**config.mk**
```make
export PLATFORM = asap7
export DESIGN_NAME = series_accumulator
export DESIGN_NICKNAME = d
export VERILOG_FILES = /design/src/rtl/series_accumulator.sv
export SDC_FILE = /design/constraint.sdc
export NUM_CORES = 1
export LEC_CHECK = 0
export BUFFER_PORTS_ARGS = -buffer_cell BUFx4_ASAP7_75t_R
export CORE_MARGIN = 2
export CORE_UTILIZATION = 40
export CORNER = BC
export DETAILED_ROUTE_END_ITERATION = 7
export PLACE_DENSITY = 0.69
export SLEW_MARGIN = 20
export SYNTH_ARGS = -nofsm -noshare
export SYNTH_HDL_FRONTEND = slang
export SYNTH_SLANG_ARGS = --single-unit
```
**constraint.sdc**
```tcl
# times in ps, capacitances in fF
create_clock -name clk -period 380 [get_ports clk]
set_clock_uncertainty 5 [all_clocks]
set_input_delay 76 -clock clk [delete_from_list [all_inputs] [get_ports clk]]
set_output_delay 76 -clock clk [all_outputs]
set_load 2 [all_outputs]
```
**src/rtl/series_accumulator.sv**
```systemverilog
// series_accumulator: sums NUM_TERMS Taylor terms into exp/sin/cos/sinh with a one-cycle done pulse.
// Define SERIES_SAT_EN to clamp result_q16 into [0, 0xFFFF] and flag ovf; otherwise result_q16 truncates.
module series_accumulator #(
    parameter int NUM_TERMS = 8,
    parameter int ACC_W     = 20
) (
    input  logic             clk,
    input  logic             rst,
    input  logic             start,
    input  logic [1:0]       mode,
    input  logic [15:0]      term,
    input  logic             term_valid,
    output logic             term_ready,
    output logic             busy,
    output logic             done,
    output logic [ACC_W-1:0] result,
    output logic [15:0]      result_q16,
    output logic             ovf
);
    localparam int IW = NUM_TERMS > 1 ? $clog2(NUM_TERMS) : 1;
    typedef enum logic [1:0] {IDLE, ACCUM, DONE} state_t;
    state_t           r_state;
    logic [IW-1:0]    r_idx;
    logic [1:0]       r_mode;
    logic [ACC_W-1:0] r_acc;
    logic [ACC_W-1:0] r_result;
    logic [15:0]      r_q16;
    logic             r_pend;
    logic             r_done;
    logic             r_ovf;
    logic             w_accept;
    logic [1:0]       w_q;
    logic             w_pos;
    logic             w_neg;
    logic [ACC_W-1:0] w_ext;
    logic [ACC_W-1:0] w_next;
    logic [15:0]      w_q16;
    logic             w_ovf;

    assign term_ready = r_state == ACCUM;
    assign busy       = r_state == ACCUM;
    assign done       = r_done;
    assign result     = r_result;
    assign result_q16 = r_q16;
    assign ovf        = r_ovf;
    assign w_accept   = term_valid && term_ready;
    assign w_q        = 2'(r_idx);
    assign w_ext      = {{(ACC_W-16){1'b0}}, term};
    // Sign of the contribution follows the Taylor series pattern on idx mod 4
    assign w_pos  = r_mode == 2'd0 || (r_mode == 2'd3 && w_q[0]) ||
                    (r_mode == 2'd1 && w_q == 2'd1) || (r_mode == 2'd2 && w_q == 2'd0);
    assign w_neg  = (r_mode == 2'd1 && w_q == 2'd3) || (r_mode == 2'd2 && w_q == 2'd2);
    assign w_next = w_pos ? r_acc + w_ext : w_neg ? r_acc - w_ext : r_acc;

`ifdef SERIES_SAT_EN
    assign w_ovf = r_acc[ACC_W-1] || (|r_acc[ACC_W-2:16]);
    assign w_q16 = r_acc[ACC_W-1] ? 16'h0000 : w_ovf ? 16'hFFFF : r_acc[15:0];
`else
    assign w_ovf = 1'b0;
    assign w_q16 = r_acc[15:0];
`endif

    always_ff @(posedge clk or posedge rst) begin
        if (rst) begin
            r_state  <= IDLE;
            r_idx    <= '0;
            r_mode   <= 2'd0;
            r_acc    <= '0;
            r_result <= '0;
            r_q16    <= 16'h0000;
            r_pend   <= 1'b0;
            r_done   <= 1'b0;
            r_ovf    <= 1'b0;
        end else begin
            r_done <= 1'b0;
            if (r_state == ACCUM) begin
                if (w_accept) begin
                    r_acc <= w_next;
                    r_idx <= r_idx + 1'b1;
                    if (r_idx == IW'(NUM_TERMS - 1)) begin
                        r_state <= DONE;
                        r_pend  <= 1'b1;
                    end
                end
            end else begin
                // Publish the finished sum one cycle after the last accept; a start in that same cycle still sees it
                if (r_pend) begin
                    r_result <= r_acc;
                    r_q16    <= w_q16;
                    r_ovf    <= w_ovf;
                    r_done   <= 1'b1;
                    r_pend   <= 1'b0;
                end
                if (start) begin
                    r_acc   <= '0;
                    r_idx   <= '0;
                    r_mode  <= mode;
                    r_state <= ACCUM;
                end
            end
        end
    end
endmodule

```
==> impl_metrics.py, run 1 <==
metrics = {
    "outcome": {
        "status": "finished, final reports clean",
    },
    "synthesis": {
        "synthFlopType": "DFFASRHQNx1",
        "synth_comb_area_leader": "compound AO/OA/AOI/OAI gates",
        "yosysSeqAreaShare": 0.2707,
        "yosysWarnings": 1,
        "synth_adder_area_share": 0.01062,
        "synth_area_sq_um": 68.63,
        "synth_cell_types": 41,
        "async_reset_ff_frac": 1.000,
        "synthXorXnorAreaFrac": 0.09964,
        "synth_compound_area_frac": 0.2588,
        "avgSynthCellArea_sq_um": 0.1269,
        "synth-simple-area-share": 0.2579,
        "ys_ff_latch": 49,
        "synth_cells": 541,
    },
    "placed_design": {
        "io_buffers": 60,
        "gp_congestion": 0.6257,
        "place_ws_ps": -10.64,
        "placed_area_sq_um": 79.68,
        "dp_hpwl_mm": 1.192,
    },
    "floorplanning": {
        "ios": 62,
        "initial_utilization": 0.4156,
        "die_h_um": 17.10,
        "die_w_um": 17.10,
        "dieArea_sq_um": 292.3,
        "rows": 47,
        "core_area_sq_um": 165.1,
    },
    "worst_hold_path": {
        "hold_end": "r_acc[1]$_DFFE_PP0P_",
        "min_path_cells": 1,
        "hp-class": "flip-flop to flip-flop",
        "hp-start": "r_acc[1]$_DFFE_PP0P_",
    },
    "cells_and_area": {
        "antennaDiodeCount": 0,
        "final_cell_mix": "65 x BUFx4, 54 x INVx1, 49 x DFFASRHQNx1, 49 x TIEHIx1, 46 x BUFx3",
        "nNetsFinal": 671,
        "drive_gt1_frac": 0.4129,
        "layout_commonest_cell": "BUFx4",
        "area_growth_pct": 17.23,
        "final_area_sq_um": 80.45,
    },
    "setup_path": {
        "crit_chain": "INVx2 > OA211x2 > BUFx3 > OR4x1 > AND2x2 > XNOR2x2 > OR4x1 > OR4x1 > OA211x2 > OR5x1 > AND3x2 > OAI21x1",
        "cp_num_buf_inv": 2,
        "r2r_start": "r_idx[0]$_DFFE_PP0P_",
        "rr_worst_depth": 12,
        "cp-startpoint": "r_idx[0]$_DFFE_PP0P_",
        "timing.rr.end": "r_acc[19]$_DFFE_PP0P_",
        "worstPathRequired_ps": 406,
        "crit_path_frequent_cell": "OR4x1",
        "path_class": "flip-flop to flip-flop",
        "slowest_stage": "DFFASRHQNx1",
        "cp.arrival_ps": 397,
        "cpPeakStageDelay_ps": 62,
        "crit_path_start_kind": "flip-flop",
        "crit_fanout": 17,
        "reg2reg_slack_ps": 8,
        "worstSetupEndpointType": "flip-flop",
        "crit_family": "simple AND/OR/NAND/NOR gates",
    },
    "clock_tree": {
        "cts.sinks": 49,
        "clk_pin_slew_ps": 23,
        "h-tree-depth": 2,
        "cts_root_buf": "BUFx4",
        "cts_tree": "done",
        "worst_skew_pair.late_latency_ps": 45,
        "clockBufferDepth": 2,
        "cts_setup_buffers": 0,
        "cts_buffers": 5,
        "ctsResizeCount": 0,
        "ctsHoldBuffers": 0,
    },
    "power": {
        "leakage_nw": 47.01,
        "total_power_mw": 2.761,
        "irDropWorstVdd_v": 0.008744,
        "powerDensity_nw_per_um2": 34320,
    },
    "timing": {
        "fin_ws_ps": 8.222,
        "hold_slack_ps": 37.46,
        "grt_setup_unrepaired": "no",
        "setup-violations-final": 0,
        "maxSlewHeadroom": 0.6362,
        "fin_tns_setup_ps": 0,
        "max_freq_mhz": 2690,
        "hold_violations": 0,
        "drv_slew": 0,
        "fin_crit_ps": 371.8,
        "period_share": 0.9784,
        "tightest_slew_ps": 116.4,
    },
    "drt": {
        "vias_per_cell": 7.082,
        "drt_first_iter_violations": 202,
        "drc": 0,
        "wl_per_cell_um": 1.968,
        "ant_nets": 0,
        "totalWireLength_mm": 1.462,
        "detail_route.first_pass.iterations": 4,
        "vias": 5262,
    },
    "global_route": {
        "track_usage": 0.05955,
        "grt_pass1_wl_mm": 2.306,
        "grt_pass1_vias": 4667,
        "gr-total-overflow": 0,
        "grt_max_degree": 50,
    },
    "job": {
        "cap_violations": 0,
    },
}
==> worst reg2reg max path, delay by kind of cell, from the launching register on <==
kind,cells,stage delay [ps]
xor gates and xnor gates,1,23
buffers and inverters,2,40
DFF,1,62
AOI/OAI and AO/OA,3,69
and+or+nand+nor,6,159
==> flip-flops by register name, summed over array words and instances (netlist names) <==
name     cells
r_acc       20
result      20
r_idx        3
r_mode       2
r_state      2
done         1
r_pend       1
==> cell usage after synthesis (2+ instances only) <==
cell,n,area [sq um]
NOR3x1,6,0.9623
AND3x1,16,1.400
OA211x2,15,1.750
NAND2x1,39,3.412
XNOR2x2,33,5.293
AO221x1,3,0.4374
AO31x2,9,2.100
AO21x1,29,2.537
OAI21x1,17,1.983
OR2x2,14,1.225
XOR2x2,2,0.3208
AO22x1,4,0.5249
OA31x2,5,1.094
XNOR2x1,7,1.225
MAJx2,4,0.5249
OAI22x1,6,0.8748
INVx1,55,2.406
AND4x1,4,0.4082
NOR2x1,11,0.9623
OR5x1,10,1.166
AND2x2,18,1.575
OR3x1,27,2.362
AO32x1,7,0.8165
BUFx6f,4,0.5832
DFFASRHQNx1,49,18.57
OR4x1,27,2.756
AOI22x1,2,0.2916
OA21x2,45,4.593
BUFx2,53,3.864
AOI21x1,2,0.2333
AND5x1,4,0.4666
NAND3x1,5,0.8019
==> worst max path at each step <==
stage / cells past startpoint / slack (ps) / end
final: 12 / 8 / r_acc[19]$_DFFE_PP0P_
after global routing: 12 / 2 / r_acc[19]$_DFFE_PP0P_
after CTS: 13 / 12 / r_acc[14]$_DFFE_PP0P_
after detailed placement: 13 / -11 / r_acc[14]$_DFFE_PP0P_
after global placement: 13 / -5 / r_acc[19]$_DFFE_PP0P_
after floorplan: 13 / -16 / r_acc[19]$_DFFE_PP0P_
==> per-layer routing <==
metal | track usage | part of all wire | wire length (um) | vias up
M3 | 0.1221 | 0.49 | 722 | 303
M4 | 0.01184 | 0.081 | 119 | 42
M7 | 0 | 0 | 0 | -
M6 | 0 | 0 | 0 | 0
M1 | - | - | - | 2039
M2 | 0.1407 | 0.40 | 583 | 2878
M5 | 0.01236 | 0.025 | 36 | 0
==> kinds of logic after synthesis <==
| group | after synthesis |
|---|---|
| compound gates | 147 |
| xor+xnor | 42 |
| fa+ha+maj | 5 |
| buf+inv | 113 |
| flops | 49 |
| other cells | 2 |
| simple gates | 183 |
==> layout make-up <==
| type | instances | area, sq um |
|---|---|---|
| fillers | 882 | 84.70 |
| multi-input cells | 377 | 43.03 |
| flip-flops and latches | 49 | 18.57 |
| repair buffers | 110 | 10.73 |
| well taps | 94 | 2.741 |
| inverters | 55 | 2.420 |
| tie cells | 50 | 2.187 |
| clock buffers | 5 | 0.5103 |
| clock inverters | 3 | 0.2624 |
==> per-stage QoR <==
stage            util  instances
2_1_floorplan       -        589
3_3_place_gp   0.4825        735
3_5_place_dp   0.4825        735
4_1_cts        0.4872        743
5_1_grt        0.4872        743
6_report       0.4872        743
==> report_power, final <==
group	switching (mW)	internal, mW	leakage (nW)	total [mW]
Clock	0.0677	0.0372	0.576	0.105
Combinational	0.968	1.21	40.7	2.18
Sequential	0.131	0.343	5.76	0.474
Power figures use the tool's default switching activity.
==> run 2, diff against run 1 <==
- CORE_UTILIZATION: 40 -> 30
- PLACE_DENSITY: 0.69 -> 0.57
==> impl_metrics.py, run 2 (synthesis gave the netlist of run 1 again) <==
metrics = {
    "outcome": {
        "status": "finished, final reports clean",
    },
    "clock_tree": {
        "h-tree-depth": 2,
        "clk_pin_slew_ps": 23,
        "worst_skew_pair.late_latency_ps": 46,
        "cts_root_buf": "BUFx4",
        "cts.sinks": 49,
        "clockBufferDepth": 2,
        "cts_tree": "done",
        "cts_buffers": 5,
        "ctsHoldBuffers": 0,
    },
    "cells_and_area": {
        "num-fill-cells": 1113,
        "final_area_sq_um": 82.01,
        "layout_commonest_cell": "BUFx4",
        "antennaDiodeCount": 0,
        "nNetsFinal": 681,
        "drive_gt1_frac": 0.4234,
        "fin_util": 0.3666,
        "final_cell_mix": "65 x BUFx4, 57 x BUFx3, 54 x INVx1",
        "area_growth_pct": 19.50,
    },
    "timing": {
        "setup-violations-final": 0,
        "tightest_slew_ps": 124.7,
        "hold_slack_ps": 37.50,
        "grt_setup_unrepaired": "no",
        "max_freq_mhz": 2706,
        "maxSlewHeadroom": 0.6104,
        "fin_crit_ps": 369.5,
        "period_share": 0.9725,
        "hold_violations": 0,
        "fin_tns_setup_ps": 0,
        "drv_slew": 0,
        "fin_ws_ps": 10.46,
    },
    "drt": {
        "totalWireLength_mm": 1.585,
        "wl_per_cell_um": 2.061,
        "drt_first_iter_violations": 140,
        "vias": 5286,
        "ant_nets": 0,
        "drc": 0,
        "detail_route.first_pass.iterations": 4,
        "vias_per_cell": 6.874,
    },
    "power": {
        "p_sw_mw": 1.186,
        "leakage_nw": 47.77,
        "irDropWorstVdd_v": 0.007236,
        "netSwitchingFraction": 0.4213,
        "p_int_mw": 1.628,
        "p_clk_frac": 0.041,
        "powerDensity_nw_per_um2": 34310,
        "seqPwrFrac": 0.168,
        "pwr-share-comb": 0.791,
    },
    "setup_path": {
        "rr_worst_depth": 12,
        "r2r_start": "r_idx[0]$_DFFE_PP0P_",
        "crit_path_start_kind": "flip-flop",
        "crit_chain": "INVx2 > OA211x2 > BUFx3 > OR4x1 > AND2x2 > XNOR2x2 > OR4x1 > OR4x1 > OA211x2 > OR5x1 > AND3x2 > OAI21x1",
        "crit_fanout": 13,
        "timing.rr.end": "r_acc[19]$_DFFE_PP0P_",
        "slowest_stage": "DFFASRHQNx1",
        "worstPathRequired_ps": 408,
        "reg2reg_slack_ps": 10,
        "cp.arrival_ps": 397,
        "worstSetupEndpointType": "flip-flop",
        "cpPeakStageDelay_ps": 60,
        "crit_path_frequent_cell": "OR4x1",
        "path_class": "flip-flop to flip-flop",
    },
    "job": {
        "cap_violations": 0,
    },
    "global_route": {
        "grt_pass1_vias": 4954,
        "grt_pass1_wl_mm": 2.521,
        "grt_max_degree": 50,
        "gr-total-overflow": 0,
        "track_usage": 0.05219,
    },
    "floorplanning": {
        "die_w_um": 19.12,
        "rows": 55,
        "dieArea_sq_um": 365.7,
        "core_area_sq_um": 223.7,
        "initial_utilization": 0.3067,
        "die_h_um": 19.12,
        "ios": 62,
    },
    "worst_hold_path": {
        "hp-class": "input port to flip-flop",
        "hold_end": "r_state[1]$_DFFE_PP0P_",
        "min_path_cells": 2,
        "hp-start": "start",
    },
    "placed_design": {
        "gp_congestion": 0.5661,
        "placed_area_sq_um": 80.88,
        "place_ws_ps": -9.503,
        "io_buffers": 60,
        "dp_hpwl_mm": 1.272,
    },
}
==> run 2: area by class of cell <==
cell class	count	area, sq um	area share
flip-flops and latches	49	18.57	0.2265
well taps	110	3.208	0.03911
repair buffers	120	11.55	0.1408
inverters	55	2.420	0.02951
clock inverters	3	0.5249	0.006400
clock buffers	5	0.5103	0.006222
tie cells	50	2.187	0.02667
multi-input cells	377	43.04	0.5248
==> run 2: worst max-delay path by stage <==
stage                     slack (ps)  depth (start not counted)                     to             startpoint
after detailed placement         -10                         14  r_acc[13]$_DFFE_PP0P_                term[4]
final                             10                         12  r_acc[19]$_DFFE_PP0P_   r_idx[0]$_DFFE_PP0P_
after CTS                          2                         12  r_acc[13]$_DFFE_PP0P_   r_idx[0]$_DFFE_PP0P_
after global routing               3                         12  r_acc[19]$_DFFE_PP0P_  r_mode[0]$_DFFE_PP0P_
after global placement            -6                         14  r_acc[13]$_DFFE_PP0P_                term[4]
after floorplan                  -16                         13  r_acc[19]$_DFFE_PP0P_                term[4]
==> run 2: worst max-delay path, delay by kind of cell (launching register included) <==
kind | cells | cell delay [ps]
buf+inv | 2 | 41
compound gates | 3 | 72
simple gates | 6 | 151
flops | 1 | 60
xor+xnor | 1 | 22
==> run 2: metal layers <==
metal	part of all wire	global-route usage	wire (um)
M2	0.40	0.1200	641
M3	0.49	0.1076	782
M4	0.083	0.01502	131
M5	0.019	0.009528	30
M6	0	0	0
M7	0	0	0
==> run 2: timing repair <==
| action | CTS | global route |
|---|---|---|
| setup buffers | 0 | 1 |
| resized for setup | 0 | 1 |
| hold endpoints to repair | 0 | 0 |
| setup endpoints to repair | 0 | 7 |
==> run 2: through the flow <==
step	power, mW	std cells
after floorplan	2.254	589
after global placement	2.687	760
after detailed placement	2.705	760
after CTS	2.821	768
after global routing	2.923	769
final	2.814	769
==> run 2: power groups by stage <==
stage	Combinational, mW	Clock, mW	Sequential [mW]
floorplan	1.84	0	0.410
global placement	2.21	0	0.478
detailed placement	2.22	0	0.480
CTS	2.23	0.117	0.474
global route	2.32	0.122	0.482
finish	2.23	0.114	0.473
